File: config.mk
export PLATFORM = asap7
export DESIGN_NAME = led_pwm_driver_flat
export DESIGN_NICKNAME = d
export VERILOG_FILES = /design/src/rtl/led_pwm_driver_pkg.sv /design/src/rtl/led_pwm_driver_if.sv /design/src/rtl/led_pwm_driver_channel.sv /design/src/rtl/led_pwm_driver.sv /design/src/flat_wrapper.sv
export SDC_FILE = /design/constraint.sdc
export NUM_CORES = 1
export LEC_CHECK = 0
export BUFFER_PORTS_ARGS = -buffer_cell BUFx3_ASAP7_75t_R
export CORE_ASPECT_RATIO = 0.9
export CORE_MARGIN = 2
export CORE_UTILIZATION = 46
export CORNER = TC
export DETAILED_ROUTE_END_ITERATION = 7
export HOLD_SLACK_MARGIN = 5.0
export PLACE_DENSITY = 0.65
export SLEW_MARGIN = 20
export SYNTH_ARGS = -nofsm -noshare
export SYNTH_HDL_FRONTEND = slang
export SYNTH_SLANG_ARGS = --single-unit
File: constraint.sdc
# times in ps, capacitances in fF
create_clock -name clk -period 1110 [get_ports clk]
set_input_delay 0 -clock clk [delete_from_list [all_inputs] [get_ports clk]]
set_output_delay 0 -clock clk [all_outputs]
set_load 1 [all_outputs]
File: src/rtl/led_pwm_driver_pkg.sv
// Shared defaults, the PWM full-scale constant and the brightness level type
// for the LED PWM output stage.
package bbcpu_led_pkg;

    localparam int DEF_LED_COUNT = 5;
    localparam int DEF_PWM_BITS  = 4;
    localparam int DEF_PRESCALE  = 1200;

    // Full-scale level for a given resolution; also the PWM period in ticks.
    function automatic int pwm_max(input int bits);
        return (1 << bits) - 1;
    endfunction

    localparam int PWM_MAX = pwm_max(DEF_PWM_BITS);

    typedef logic [DEF_PWM_BITS-1:0] led_level_t;

endpackage

File: src/rtl/led_pwm_driver_if.sv
// CPU-side LED pattern/brightness inputs and pin-side outputs of the PWM driver.
// master = pattern source, slave = led_pwm_driver.
interface led_pwm_driver_if
    import bbcpu_led_pkg::*;
#(
    parameter int LED_COUNT = DEF_LED_COUNT,
    parameter int PWM_BITS  = DEF_PWM_BITS
);
    logic [LED_COUNT-1:0] led_in;
    logic [PWM_BITS-1:0]  brightness;
    logic [LED_COUNT-1:0] leds;
    logic                 frame_start;

    modport master (
        output led_in,
        output brightness,
        input  leds,
        input  frame_start
    );

    modport slave (
        input  led_in,
        input  brightness,
        output leds,
        output frame_start
    );
endinterface

File: src/rtl/led_pwm_driver_channel.sv
// One LED channel: target mux, level register and registered PWM compare.
// With LED_FADE_EN defined the level ramps by one step per frame toward target.
module led_channel
    import bbcpu_led_pkg::*;
#(
    parameter int PWM_BITS = DEF_PWM_BITS
) (
    input  logic                clk,
    input  logic                rst_n,
    input  logic                frame_evt_i,
    input  logic                pat_bit_i,
    input  logic [PWM_BITS-1:0] bri_i,
    input  logic [PWM_BITS-1:0] pwm_cnt_nxt_i,
    output logic                led_o
);

    logic [PWM_BITS-1:0] target;
    logic [PWM_BITS-1:0] level_q, level_d;
    logic                led_q, led_d;

    assign target = pat_bit_i ? bri_i : '0;

`ifdef LED_FADE_EN
    always_comb begin
        level_d = level_q;
        if (frame_evt_i) begin
            if (level_q < target) begin
                level_d = level_q + PWM_BITS'(1);
            end else if (level_q > target) begin
                level_d = level_q - PWM_BITS'(1);
            end
        end
    end
`else
    always_comb begin
        level_d = level_q;
        if (frame_evt_i) begin
            level_d = target;
        end
    end
`endif

    // Compare against next-cycle counter and level so the pin changes in the
    // same cycle as frame_start instead of one cycle later.
    assign led_d = (pwm_cnt_nxt_i < level_d);

    always_ff @(posedge clk or negedge rst_n) begin
        if (!rst_n) begin
            level_q <= '0;
            led_q   <= 1'b0;
        end else begin
            level_q <= level_d;
            led_q   <= led_d;
        end
    end

    assign led_o = led_q;

endmodule

File: src/rtl/led_pwm_driver.sv
// LED PWM output stage: pattern synchroniser, prescaler, frame counter, frame
// shadows and LED_COUNT output channels. Optional fading under LED_FADE_EN.
module led_pwm_driver
    import bbcpu_led_pkg::*;
#(
    parameter int LED_COUNT = DEF_LED_COUNT,
    parameter int PWM_BITS  = DEF_PWM_BITS,
    parameter int PRESCALE  = DEF_PRESCALE
) (
    input  logic              clk,
    input  logic              rst_n,
    led_pwm_driver_if.slave   bus
);

    localparam int PSC_W = (PRESCALE > 1) ? $clog2(PRESCALE) : 1;
    localparam logic [PSC_W-1:0]    PSC_LAST = PSC_W'(PRESCALE - 1);
    localparam logic [PWM_BITS-1:0] CNT_LAST = PWM_BITS'(pwm_max(PWM_BITS) - 1);

    logic [PSC_W-1:0]     psc_q, psc_d;
    logic [PWM_BITS-1:0]  pwm_cnt_q, pwm_cnt_d;
    logic [LED_COUNT-1:0] sync1_q, pat_sync_q;
    logic [LED_COUNT-1:0] pat_shadow_q, pat_shadow_d;
    logic [PWM_BITS-1:0]  bri_shadow_q, bri_shadow_d;
    logic                 frame_start_q;
    logic                 tick;
    logic                 frame_evt;
    logic [LED_COUNT-1:0] leds_w;

    always_comb begin
        tick      = (psc_q == PSC_LAST);
        psc_d     = tick ? '0 : psc_q + PSC_W'(1);
        frame_evt = tick && (pwm_cnt_q == CNT_LAST);
        pwm_cnt_d = pwm_cnt_q;
        if (tick) begin
            pwm_cnt_d = frame_evt ? '0 : pwm_cnt_q + PWM_BITS'(1);
        end
        // Shadows only move on a frame wrap, so mid-frame input changes wait.
        pat_shadow_d = frame_evt ? pat_sync_q     : pat_shadow_q;
        bri_shadow_d = frame_evt ? bus.brightness : bri_shadow_q;
    end

    always_ff @(posedge clk or negedge rst_n) begin
        if (!rst_n) begin
            psc_q         <= '0;
            pwm_cnt_q     <= '0;
            sync1_q       <= '0;
            pat_sync_q    <= '0;
            pat_shadow_q  <= '0;
            bri_shadow_q  <= '0;
            frame_start_q <= 1'b0;
        end else begin
            psc_q         <= psc_d;
            pwm_cnt_q     <= pwm_cnt_d;
            sync1_q       <= bus.led_in;
            pat_sync_q    <= sync1_q;
            pat_shadow_q  <= pat_shadow_d;
            bri_shadow_q  <= bri_shadow_d;
            frame_start_q <= frame_evt;
        end
    end

    for (genvar gi = 0; gi < LED_COUNT; gi++) begin : gen_ch
        led_channel #(
            .PWM_BITS (PWM_BITS)
        ) u_ch (
            .clk           (clk),
            .rst_n         (rst_n),
            .frame_evt_i   (frame_evt),
            .pat_bit_i     (pat_shadow_d[gi]),
            .bri_i         (bri_shadow_d),
            .pwm_cnt_nxt_i (pwm_cnt_d),
            .led_o         (leds_w[gi])
        );
    end

    assign bus.leds        = leds_w;
    assign bus.frame_start = frame_start_q;

endmodule

File: src/flat_wrapper.sv
// flat-port wrapper written by rule: the top's interface ports become plain ports
module led_pwm_driver_flat import bbcpu_led_pkg::*;
#(
    parameter int LED_COUNT = DEF_LED_COUNT,
    parameter int PWM_BITS  = DEF_PWM_BITS,
    parameter int PRESCALE  = DEF_PRESCALE
)
  (clk, rst_n, bus_led_in, bus_brightness, bus_leds, bus_frame_start);
  led_pwm_driver_if #(.LED_COUNT(LED_COUNT), .PWM_BITS(PWM_BITS)) bus_i ();
  input  logic clk;
  input  logic rst_n;
  input wire logic [$bits(bus_i.led_in)-1:0] bus_led_in;
  input wire logic [$bits(bus_i.brightness)-1:0] bus_brightness;
  output wire logic [$bits(bus_i.leds)-1:0] bus_leds;
  output wire logic [$bits(bus_i.frame_start)-1:0] bus_frame_start;
  assign bus_i.led_in = bus_led_in;
  assign bus_i.brightness = bus_brightness;
  assign bus_leds = bus_i.leds;
  assign bus_frame_start = bus_i.frame_start;
  led_pwm_driver #(.LED_COUNT(LED_COUNT), .PWM_BITS(PWM_BITS), .PRESCALE(PRESCALE)) u_core (.clk(clk), .rst_n(rst_n), .bus(bus_i));
endmodule
## Yosys cells after proc, flatten, opt, wreduce, memory -nomap -nowiden

Index checks and enable logic that the tools add are counted.

| word-level totals | value |
|---|---|
| register bits | 60 |
| latch bits | 0 |
| bits in writable memories | 0 |
| bits in read-only memories | 0 |
| bits of input ports | 11 |
| memories kept | 0 |

| cells by class | value |
|---|---|
| add/sub/neg operators | 2 |
| $mul | 0 |
| divide/modulo/power cells | 0 |
| order comparisons | 5 |
| equal/unequal tests | 2 |
| shifts and indexed selects | 0 |
| muxes and demuxes | 15 |
| bitwise operators | 0 |
| reductions and logical operators | 1 |

Operators with widths:

| kind | count |
|---|---|
| 4-bit two-way mux | 13 |
| 4-bit < comparator | 5 |
| 11-bit by 1-bit adder with 11-bit output (second input constant) | 1 |
| 11-bit == test (second input constant) | 1 |
| 11-bit two-way mux | 1 |
| 5-bit two-way mux | 1 |
| 4-bit by 1-bit adder with 4-bit output (second input constant) | 1 |
| 4-bit == test (second input constant) | 1 |
| 1-bit logical AND | 1 |

## Depth between registers and ports, before layout

Gate-level depths: netlist of the first run.

| logic depth | value |
|---|---|
| word-level depth | 6 |
| gate-level depth with buffers | 10 |
| gate-level depth less buffers | 7 |

## Modules after synthesis

A second synthesis of the first run with hierarchy kept.

| second synthesis, totals | value |
|---|---|
| cell total of the unflattened synthesis | 274 |
| area, all modules | 40.737 um^2 |

By module, submodules not included:

| module | instances | cells each | area each (um^2) |
|---|---|---|---|
| led_pwm_driver | 1 | 129 | 21.855 |
| led_channel | 5 | 29 | 3.776 |

## Worst setup path after synthesis of the first run

Ideal clock, no wire load.

| timing | value |
|---|---|
| path type | register to register |
| start point | register u_core.psc_q[0] |
| end point | register u_core.gen_ch[3].u_ch.led_q |
| library setup time | 8.7 ps |
| arrival time | 368.0 ps |
| data required time | 1,101.3 ps |
| path slack | 733.3 ps |
| cell stages (with the launch flop) | 8 |
| path buffers | 0 |
| cell sequence | DFFASRHQNx1 -> OR4x2 -> OR4x2 -> OR4x1 -> AND2x4 -> AO33x2 -> MAJx2 -> MAJx2 |

| between the ends | value |
|---|---|
| cells in the longest elaborated chain, start to end | 6 |
| elaborated cells between the ends (all ways) | 9 |
| those cells by class | order compare (1); eq/ne (1); mux (6); reduce/logical (1) |

RTL lines:

| element | line | source |
|---|---|---|
| from (decl) | led_pwm_driver.sv:19 | `logic [PSC_W-1:0] psc_q, psc_d;` |
| from (signal assigned) | led_pwm_driver.sv:52 | `psc_q <= psc_d;` |
| 11-bit == test * | led_pwm_driver.sv:30 | `tick = (psc_q == PSC_LAST);` |
| 1-bit logical AND | led_pwm_driver.sv:32 | `frame_evt = tick && (pwm_cnt_q == CNT_LAST);` |
| 4-bit two-way mux / 5-bit two-way mux (equally long branches) | led_pwm_driver.sv:39, led_pwm_driver.sv:38 |  |
| 4-bit two-way mux | led_pwm_driver_channel.sv:21 | `assign target = pat_bit_i ? bri_i : '0;` |
| 4-bit two-way mux | led_pwm_driver_channel.sv:37 | `if (frame_evt_i) begin` |
| 4-bit < comparator * | led_pwm_driver_channel.sv:45 | `assign led_d = (pwm_cnt_nxt_i < level_d);` |
| named net u_core.gen_ch[3].u_ch.led_d | led_pwm_driver_channel.sv:19 | `logic led_q, led_d;` |
| to (signal assigned) | led_pwm_driver_channel.sv:53 | `led_q <= led_d;` |
| to (decl) | led_pwm_driver_channel.sv:19 |  |

The timed path passes the listed nets; every way through them passes the cells marked *.

## Final worst setup path of the first run

Ends and elaborated chain as after synthesis.

==> results.json, run 1 <==
{
  "cts_tree": "built",
  "drc": 0,
  "cts.htree.levels": 2,
  "period_share": 0.436,
  "total_leakage_power_nw": 33.4,
  "first_iter_violations": 48,
  "clock_latency_ps": 59,
  "period_needed_ps": 484,
  "yosys_warnings": 1,
  "synthTopCellsByArea": "DFFASRHQNx1, INVx1, OAI21x1",
  "routed_wirelength_um": 664,
  "synthesis.area_um2": 37.9,
  "synth_compound_area_frac": 0.154,
  "cts_sinks": 51,
  "drive_gt1_frac": 0.305,
  "synthXorXnorAreaFrac": 0.0339,
  "ys_types": 34,
  "root_buffer": "BUFx2",
  "fillers": 451,
  "grt-ovfl-total": 0,
  "antenna_cells": 0,
  "cts.path.max_buffers": 2,
  "multi_input_area_um2": 15.0,
  "power.total_mw": 0.0716,
  "path_cells": "OR4x2 > OR4x2 > NOR3x1 > AO221x1 > AO33x2 > MAJx2 > MAJx2",
  "hold_violations": 0,
  "timing_worst_slew_pin_value_ps": 213,
  "cts_setup_buffers": 0,
  "die_height_um": 12.6,
  "die_x_um": 13.6,
  "fmax_mhz": 2070,
  "synth_fa_ha_area_frac": 0.0277,
  "grt_pass1_vias": 2311,
  "holdCritPathClass": "input pin to async pin",
  "ys_ff_latch": 51,
  "portBuffers": 16,
  "core.rowCount": 31,
  "grt_max_degree": 52,
  "ir_drop_v": 0.000664,
  "synth_area_leader_cell": "DFFASRHQNx1",
  "cpPeakStageDelay_ps": 100,
  "slew_headroom": 0.333,
  "crit_buf_inv": 0,
  "tns_ps": 0,
  "cellPowerDensity_nw_per_um2": 1590,
  "ios": 17,
  "synth-simple-area-share": 0.182,
  "grt.total_usage": 0.0491,
  "crit_family": "simple AND/OR/NAND/NOR gates",
  "crit_type": "flop to flop",
  "ant_nets": 0,
  "finalSetupViolCount": 0,
  "crit_path_end_kind": "flop",
  "synth_comb_area_leader": "simple AND/OR/NAND/NOR gates",
  "dp_hpwl_um": 456,
  "whs_ps": 7.24,
  "vias": 2498,
  "seqCellArea_um2": 19.3,
  "cp-start-kind": "flop",
  "reg2reg_slack_ps": 626,
  "syn_inst": 245,
  "wl_per_cell_um": 1.66,
  "max-cap-violations": 0,
  "seq_area_frac_synth": 0.510,
  "coreArea_um2": 79.5,
  "outcome": "finished clean",
  "via_per_inst": 6.25,
  "cp_max_fo": 23,
  "final_nets": 348,
  "dieArea_um2": 171,
  "grt_pass1_wl_mm": 1.11,
  "syn_area_per_cell_um2": 0.155,
  "finalMaxSlewViolations": 0,
  "initial_core_util": 0.476,
  "area_growth_pct": 18.6,
  "crit_path_top_delay_cell": "NOR3x1",
  "synth_top_area_frac": 0.510,
  "rsz0062_at_grt": "false",
  "place_congestion": 0.541,
  "fin_skew_ps": 6.70,
  "clk_pin_slew_worst_paths_ps": 47,
  "numCtsBuffers": 5,
  "cp.arrival_ps": 529,
  "firstDrtPassIters": 4,
  "crit_required_ps": 1155
}
==> layer usage <==
metal / vias to the layer above / track usage / wire length (µm)
M2: 1408 / 0.111 / 258
M3: 118 / 0.0992 / 330
M1: 953 / - / -
M5: 0 / 0.0130 / 21
M7: - / 0 / 0
M6: 0 / 0 / 0
M4: 19 / 0.0157 / 54
==> power by group <==
group | switching (mW) | internal (mW)
registers | 0.000225 | 0.0384
logic | 0.00396 | 0.00264
clock network | 0.0177 | 0.00870
total | 0.0218 | 0.0498
==> layout make-up <==
class                           count  share of cell area
Sequential cell                    51               0.430
Multi-Input combinational cell    135               0.335
Timing Repair Buffer               51              0.0879
Tie cell                           51              0.0496
Inverter                           42              0.0412
Tap cell                           62              0.0402
Clock buffer                        6              0.0120
Clock inverter                      2             0.00422
==> tightest hold or removal path, cell delays in order <==
cell and delay (ps):
BUFx2 13, BUFx3 14, BUFx2 88
==> per-stage QoR <==
stage | cell area [µm²] | utilization | cells | worst slack [ps]
after floorplan | 40.1 | - | 295 | 733
after global placement | 41.7 | 0.524 | 357 | 641
after detailed placement | 41.7 | 0.524 | 357 | 638
after CTS | 45.0 | 0.565 | 400 | 631
after global routing | 45.0 | 0.565 | 400 | 612
final | 45.0 | 0.565 | 400 | 626
==> flip-flops by register name, summed over array words and instances (netlist names) <==
signal	count
u_core.sync1_q	5
u_core.psc_q	11
u_core.gen_ch.u_ch.led_o	5
u_core.gen_ch.u_ch.level_q	20
u_core.bus.frame_start	1
u_core.pat_sync_q	5
u_core.pwm_cnt_q	4
==> final timing paths <==
| path | startpoint | to | cells after the start |
|---|---|---|---|
| worst max-delay path | u_core.psc_q[0]$_DFF_PN0_ | u_core.gen_ch[3].u_ch.led_o$_DFF_PN0_ | 7 |
| worst min-delay path | rst_n | u_core.gen_ch[1].u_ch.level_q[2]$_DFF_PN0_ | 3 |
| worst max register to register | u_core.psc_q[0]$_DFF_PN0_ | u_core.gen_ch[3].u_ch.led_o$_DFF_PN0_ | 7 |
| worst min register to register | u_core.sync1_q[1]$_DFF_PN0_ | u_core.pat_sync_q[1]$_DFF_PN0_ | 1 |
| max in group asynchronous | rst_n | u_core.gen_ch[0].u_ch.level_q[1]$_DFF_PN0_ | 3 |
| min in group clk | bus_brightness[2] | u_core.gen_ch[1].u_ch.level_q[2]$_DFF_PN0_ | 5 |
==> cells by family (layout without fill, tap and decap cells) <==
logic type | after synthesis | count (layout)
xor gates and xnor gates | 8 | 8
DFF | 51 | 51
buffers and inverters | 58 | 101
adders and majority gates | 8 | 8
other | 1 | 51
AOI/OAI and AO/OA | 46 | 46
and+or+nand+nor | 73 | 73
==> layout by cell type, fill, tap and decap left out <==
cell type    count
AOI211x1         2
AND2x4           1
NAND2x1         15
AO21x1          12
MAJx2            8
XOR2x2           2
AND3x1           8
NOR3x1           1
OA21x2           2
XNOR2x2          6
NOR2x1           5
OR4x2            3
AND2x2           7
INVx1           41
OR4x1           11
OR2x2            6
OA31x2           4
OR3x1           11
INVx5            1
BUFx8            1
AOI221x1         1
AOI21x1          2
INVx2            1
AO221x1          4
DFFASRHQNx1     51
BUFx3           16
TIEHIx1         51
OAI21x1         14
BUFx2           40
INVx4            1
AO33x2           4
AND4x1           2
AND5x1           3
AO32x1           1
==> cells in the mapped netlist <==
master and number:
DFFASRHQNx1 51, INVx1 41, NAND2x1 15, OAI21x1 14
AO21x1 12, OR3x1 11, OR4x1 11, BUFx2 9
AND3x1 8, MAJx2 8, AND2x2 7, OR2x2 6
XNOR2x2 6, NOR2x1 5, AO221x1 4, AO33x2 4
OA31x2 4, AND5x1 3, OR4x2 3, AND4x1 2
AOI211x1 2, AOI21x1 2, BUFx3 2, BUFx4f 2
BUFx6f 2, OA21x2 2, XOR2x2 2, AND2x4 1
AO32x1 1, AOI221x1 1, BUFx12f 1, INVx2 1
NOR3x1 1, TIEHIx1 1
==> what timing repair did <==
| item | in CTS | in global routing |
|---|---|---|
| hold buffers | 35 | 0 |
| endpoints found under the hold margin | 81 | 0 |
| resized for setup | 0 | 0 |
No activity file was read; power rests on OpenSTA's default activity.
==> run 2, diff against run 1 <==
--- a/config.mk
+++ b/config.mk
@@ -5,6 +5,7 @@
 export SDC_FILE = /design/constraint.sdc
 export NUM_CORES = 1
 export LEC_CHECK = 0
+export ABC_AREA = 1
 export BUFFER_PORTS_ARGS = -buffer_cell BUFx3_ASAP7_75t_R
 export CORE_ASPECT_RATIO = 0.9
 export CORE_MARGIN = 2
@@ -12,7 +13,6 @@
 export CORNER = TC
 export DETAILED_ROUTE_END_ITERATION = 7
 export HOLD_SLACK_MARGIN = 5.0
-export PLACE_DENSITY = 0.65
 export SLEW_MARGIN = 20
 export SYNTH_ARGS = -nofsm -noshare
 export SYNTH_HDL_FRONTEND = slang
==> constraint.sdc (replaced) <==
# times in ps, capacitances in fF
create_clock -name clk -period 504 [get_ports clk]
set_input_delay 0 -clock clk [delete_from_list [all_inputs] [get_ports clk]]
set_output_delay 0 -clock clk [all_outputs]
set_load 1 [all_outputs]
==> run 2 against run 1 <==
- final cell count rose by 13%
- critical endpoint is now u_core.gen_ch[1].u_ch.led_o$_DFF_PN0_
- sequential power rose by 130%
- global-route usage barely moved
- wire length rose by 5.3%
- synthesized cell count rose by 16%
- sequential share of layout area fell by 4.3 points
- cell area rose by 11%
- critical path type unchanged
- die area rose by 7.9%
- clock skew rose by 0.90 ps
- core utilization fell by 0.69 points
- combinational power rose to 2.6 times the previous value
==> results.json, run 2 <==
{
  "core.rowCount": 33,
  "cp.arrival_ps": 437,
  "power.total_mw": 0.164,
  "fin_skew_ps": 7.59,
  "crit_path_end_kind": "flop",
  "rr_worst_depth": 10,
  "grt.total_usage": 0.0493,
  "async_reset_ff_frac": 1.00,
  "syn_inst": 285,
  "ant_nets": 0,
  "dpl.cell_count": 403,
  "drive_gt1_frac": 0.276,
  "period_needed_ps": 396,
  "slew_headroom": 0.246,
  "root_buffer": "BUFx2",
  "yosysMostFrequentCell": "DFFASRHQNx1",
  "multi_input_area_um2": 19.3,
  "fin_area_um2": 50.0,
  "cts.htree.levels": 2,
  "numCtsBuffers": 5,
  "crit_family": "simple AND/OR/NAND/NOR gates",
  "drc": 0,
  "timing_worst_slew_pin_value_ps": 241,
  "seqCellArea_um2": 19.3,
  "crit_required_ps": 545,
  "antenna_cells": 0,
  "p_int_mw": 0.111,
  "final_nets": 394,
  "clk_pin_slew_worst_paths_ps": 51,
  "cp_max_fo": 20,
  "coreArea_um2": 89.5,
  "crit_path_top_delay_cell": "DFFASRHQNx1",
  "hold_violations": 0,
  "max-cap-violations": 0,
  "rsz0062_at_grt": "false",
  "cts_resized": 0,
  "reg_top3": "u_core.gen_ch.u_ch.level_q: 20 flops, u_core.psc_q: 11 flops",
  "placed_cell_area_um2": 46.5,
  "via_per_inst": 5.62,
  "holdBufCountCts": 39,
  "dieArea_um2": 185,
  "holdCritPathClass": "input pin to async pin",
  "seq_area_frac_synth": 0.457,
  "grt_max_degree": 52,
  "crit_type": "flop to flop",
  "first_iter_violations": 35,
  "grt_pass1_vias": 2424,
  "finalMaxSlewViolations": 0,
  "synthesis.area_um2": 42.3,
  "tns_ps": 0,
  "syn_area_per_cell_um2": 0.148,
  "die_height_um": 13.1,
  "regMostFlops": "u_core.gen_ch.u_ch.level_q",
  "portBuffers": 16,
  "largest_reg_flops": 20,
  "clock_latency_ps": 60,
  "fillers": 511,
  "outcome": "finished clean",
  "synth_ff_type": "DFFASRHQNx1",
  "combPwrFrac": 0.106,
  "fmax_mhz": 2520,
  "cp-start-kind": "flop",
  "wl_per_cell_um": 1.55,
  "ys_ff_latch": 51,
  "path_cells": "NOR3x1 > AND2x2 > INVx2 > NOR3x2 > BUFx2 > OAI21x1 > NAND2x1 > NAND2x1 > NOR2x1 > OAI21x1",
  "ios": 17,
  "routed_wirelength_um": 699,
  "layout_common_cells": "DFFASRHQNx1, TIEHIx1, BUFx2",
  "fin_cells": 450,
  "ys_types": 27,
  "yosys_warnings": 1,
  "place_congestion": 0.531,
  "preCtsSetupSlack_ps": 125,
  "die_x_um": 14.1,
  "initial_core_util": 0.472,
  "finalWorstSetupSlack_ps": 108,
  "synth_area_leader_cell": "DFFASRHQNx1",
  "cpPeakStageDelay_ps": 91,
  "synth_commonest_cells": "DFFASRHQNx1, INVx1, NAND2x1, NOR2x1, OAI21x1",
  "cts_setup_buffers": 0,
  "cts_sinks": 51,
  "cts_tree": "built",
  "synthTopCellsByArea": "DFFASRHQNx1, NAND2x1, NOR2x1",
  "firstDrtPassIters": 2,
  "vias": 2527,
  "grt_pass1_wl_mm": 1.17,
  "clockPowerShare": 0.341,
  "synth_top_area_frac": 0.457,
  "total_leakage_power_nw": 35.8,
  "area_growth_pct": 18.2,
  "power_switching_mw": 0.0535,
  "cellPowerDensity_nw_per_um2": 3290,
  "cts.path.max_buffers": 2,
  "period_share": 0.786,
  "crit_cells": 10,
  "ir_drop_v": 0.00143,
  "finalSetupViolCount": 0,
  "grt-ovfl-total": 0,
  "crit_buf_inv": 2,
  "swShare": 0.325,
  "p_seq_frac": 0.553,
  "dp_hpwl_um": 497
}
run 2: cell types whose count changed in the layout (fill, tap and decap cells not counted), moves of 5 or more:
cell     before  now
MAJx2         8    0
XOR2x2        2    9
OR3x1        11    1
XNOR2x2       6    0
NAND2x2       0    5
OR4x1        11    0
NOR2x1        5   33
OAI21x1      14   24
NAND3x1       0   10
AOI21x1       2    8
NAND2x1      15   33
run 2: kinds of logic (layout without fill, tap and decap cells):
logic type,count (synthesis),count (layout),share of synthesized area
and+or+nand+nor,112,112,0.294
buffers and inverters,62,111,0.0852
AOI/OAI and AO/OA,49,49,0.124
xor gates and xnor gates,10,10,0.0383
DFF,51,51,0.457
other,1,51,0.00103
run 2: tightest hold or removal path, cell delays in order:
cell and delay (ps):
BUFx2 13, BUFx3 14, BUFx2 85
run 2: layout make-up:
type                            instances  area share
Tap cell                               66      0.0385
Inverter                               48      0.0455
Clock inverter                          3     0.00584
Clock buffer                            5     0.00730
Sequential cell                        51       0.387
Timing Repair Buffer                   55      0.0849
Tie cell                               51      0.0447
Multi-Input combinational cell        171       0.386
run 2: power by group through the flow:
stage / Combinational [mW] / Sequential, mW / Clock [mW]
2_1_floorplan: 0.00827 / 0.0942 / 0
3_3_place_gp: 0.0127 / 0.0943 / 0
3_5_place_dp: 0.0126 / 0.0943 / 0
4_1_cts: 0.0174 / 0.0909 / 0.0575
5_1_grt: 0.0188 / 0.0911 / 0.0613
6_report: 0.0175 / 0.0909 / 0.0560
run 2: path summary, 6_finish.rpt:
check | start | to | slack, ps
setup reg to reg | u_core.pwm_cnt_q[1]$_DFF_PN0_ | u_core.gen_ch[1].u_ch.led_o$_DFF_PN0_ | 108
hold / removal | rst_n | u_core.psc_q[7]$_DFF_PN0_ | 3
min in group clk | bus_brightness[2] | u_core.gen_ch[4].u_ch.level_q[2]$_DFF_PN0_ | 8
max in group asynchronous | rst_n | u_core.psc_q[6]$_DFF_PN0_ | 441
hold reg to reg | u_core.sync1_q[3]$_DFF_PN0_ | u_core.pat_sync_q[3]$_DFF_PN0_ | 45
setup / recovery | u_core.pwm_cnt_q[1]$_DFF_PN0_ | u_core.gen_ch[1].u_ch.led_o$_DFF_PN0_ | 108
run 2: routing by layer:
metal / wire length, µm / global-route usage / share of wire / up-vias
M3: 337 / 0.0981 / 0.48 / 70
M6: 0 / 0 / 0 / 0
M2: 313 / 0.118 / 0.45 / 1439
M7: 0 / 0 / 0 / -
M1: - / - / - / 1005
M4: 34 / 0.0144 / 0.049 / 13
M5: 13 / 0.00988 / 0.019 / 0
run 2: per-stage QoR:
| step | utilization | hold WS [ps] |
|---|---|---|
| after detailed placement | 0.519 | 4.11 |
| after global placement | 0.519 | 4.05 |
| after floorplan | - | -21.2 |
| after CTS | 0.558 | 6.31 |
| after global routing | 0.558 | 6.41 |
| final | 0.558 | 3.31 |
==> run 3, diff against run 2 <==
==> constraint.sdc (replaced) <==
# times in ps, capacitances in fF
create_clock -name clk -period 368 [get_ports clk]
set_input_delay 0 -clock clk [delete_from_list [all_inputs] [get_ports clk]]
set_output_delay 0 -clock clk [all_outputs]
set_load 1 [all_outputs]
==> run 3 against run 2 <==
- non-clock buffer count grew 3
- sequential share of layout area decreased by 0.35 points
- wire length did not move
- clock power up 57%
- core utilization rose by 0.51 points
- flip-flop and latch count did not move
- cell area increased by 0.90%
==> results.json, run 3 (same netlist as run 2, synthesis figures left out) <==
{
  "clk_pin_slew_worst_paths_ps": 46,
  "cts_resized": 0,
  "cts.htree.levels": 2,
  "ios": 17,
  "antenna_cells": 0,
  "crit_required_ps": 410,
  "die_x_um": 14.1,
  "final_nets": 397,
  "rr_startpoint": "u_core.psc_q[7]$_DFF_PN0_",
  "layout_common_cells": "DFFASRHQNx1, TIEHIx1, BUFx2",
  "crit_path_top_delay_cell": "DFFASRHQNx1",
  "rr_worst_depth": 10,
  "ant_nets": 0,
  "period_needed_ps": 341,
  "outcome": "finished clean",
  "m3_length_um": 338,
  "tns_ps": 0,
  "holdBufCountCts": 37,
  "place_congestion": 0.550,
  "preCtsSetupSlack_ps": 33.6,
  "top_layer_used": "M5",
  "grt_max_degree": 52,
  "regMostFlops": "u_core.gen_ch.u_ch.level_q",
  "routed_wirelength_um": 699,
  "fin_util": 0.563,
  "cts_tree": "built",
  "initial_core_util": 0.472,
  "timing_worst_slew_pin_value_ps": 231,
  "core.rowCount": 33,
  "dp_hpwl_um": 506,
  "first_iter_violations": 26,
  "slew_headroom": 0.277,
  "ir_drop_v": 0.00154,
  "hold_violations": 0,
  "rsz0062_at_grt": "false",
  "cp.arrival_ps": 382,
  "drive_gt1_frac": 0.282,
  "coreArea_um2": 89.5,
  "drc": 0,
  "period_share": 0.926,
  "crit_top_cell": "NOR2x1",
  "dr_wl_m4_um": 38,
  "m2_length_um": 309,
  "area_growth_pct": 19.2,
  "vias": 2549,
  "cts_setup_buffers": 0,
  "finalWorstSetupSlack_ps": 27.1,
  "firstDrtPassIters": 3,
  "grt-ovfl-total": 0,
  "r2r_end": "u_core.gen_ch[0].u_ch.led_o$_DFF_PN0_",
  "portBuffers": 16,
  "grt_pass1_vias": 2407,
  "cp_max_fo": 8,
  "root_buffer": "BUFx2",
  "cts.path.max_buffers": 2,
  "path_cells": "INVx2 > NAND2x1 > NOR2x1 > AND3x1 > NOR2x1 > NOR2x2 > INVx2 > XOR2x2 > NOR2x1 > AOI21x1",
  "crit_path_end_kind": "flop",
  "whs_ps": 8.07,
  "crit_type": "flop to flop",
  "wl_per_cell_um": 1.54,
  "clock_latency_ps": 58,
  "fmax_mhz": 2930,
  "grt.total_usage": 0.0497,
  "reg_top3": "u_core.gen_ch.u_ch.level_q: 20 flops, u_core.psc_q: 11 flops",
  "cpPeakStageDelay_ps": 86,
  "dieArea_um2": 185,
  "cp-start-kind": "flop",
  "finalMaxSlewViolations": 0,
  "fin_skew_ps": 6.37,
  "cts_sinks": 51,
  "largest_reg_flops": 20,
  "crit_buf_inv": 2,
  "holdCritPathClass": "input pin to async pin",
  "die_height_um": 13.1,
  "max-cap-violations": 0,
  "grt_pass1_wl_mm": 1.19,
  "numCtsBuffers": 5,
  "cellPowerDensity_nw_per_um2": 4690,
  "total_leakage_power_nw": 36.9,
  "crit_family": "simple AND/OR/NAND/NOR gates",
  "reg2reg_slack_ps": 27,
  "via_per_inst": 5.63,
  "finalSetupViolCount": 0
}
-- run 3: cell types whose count changed in the layout (fill, tap and decap cells not counted) --
cell | before | now
BUFx3 | 16 | 21
BUFx8 | 0 | 1
BUFx2 | 44 | 42
INVx5 | 1 | 0
INVx6 | 1 | 0
BUFx10 | 0 | 1
-- run 3: worst max-delay path by stage --
stage,from,end,slack [ps],cells past startpoint
floorplan,u_core.psc_q[10]$_DFF_PN0_,u_core.gen_ch[3].u_ch.led_o$_DFF_PN0_,44,9
global placement,u_core.psc_q[0]$_DFF_PN0_,u_core.gen_ch[2].u_ch.led_o$_DFF_PN0_,35,9
detailed placement,u_core.psc_q[4]$_DFF_PN0_,u_core.gen_ch[2].u_ch.led_o$_DFF_PN0_,34,9
CTS,u_core.psc_q[0]$_DFF_PN0_,u_core.gen_ch[4].u_ch.led_o$_DFF_PN0_,28,9
global route,u_core.psc_q[4]$_DFF_PN0_,u_core.gen_ch[2].u_ch.led_o$_DFF_PN0_,10,9
finish,u_core.psc_q[7]$_DFF_PN0_,u_core.gen_ch[0].u_ch.led_o$_DFF_PN0_,27,10
-- run 3: worst min-delay path, stage by stage --
cell   delay, ps
BUFx2         13
BUFx3         14
BUFx2         88
-- run 3: layout make-up --
class                      count  area, µm²
multi-input combinational    171       19.3
inverter                      48       2.27
timing repair buffer          58       4.53
fill                         492       39.1
sequential                    51       19.3
tap                           66       1.92
clock inverter                 1     0.0729
tie                           51       2.23
clock buffer                   7      0.744
-- run 3: per-stage QoR --
stage | instance area [µm²] | power, mW | instances
after detailed placement | 46.9 | 0.146 | 408
after global placement | 46.9 | 0.146 | 408
after global routing | 50.4 | 0.245 | 453
after CTS | 50.4 | 0.238 | 453
after floorplan | 44.5 | 0.140 | 335
final | 50.4 | 0.236 | 453
-- run 3: layer usage --
layer  vias to the layer above  GRT usage
M3                          80     0.0971
M7                           -          0
M4                          13     0.0146
M6                           0          0
M5                           0     0.0119
M2                        1444      0.119
M1                        1012          -
-- run 3: power by group --
part | switching [mW] | internal (mW)
combinational | 0.0146 | 0.00917
sequential | 0.000944 | 0.124
clock | 0.0524 | 0.0356
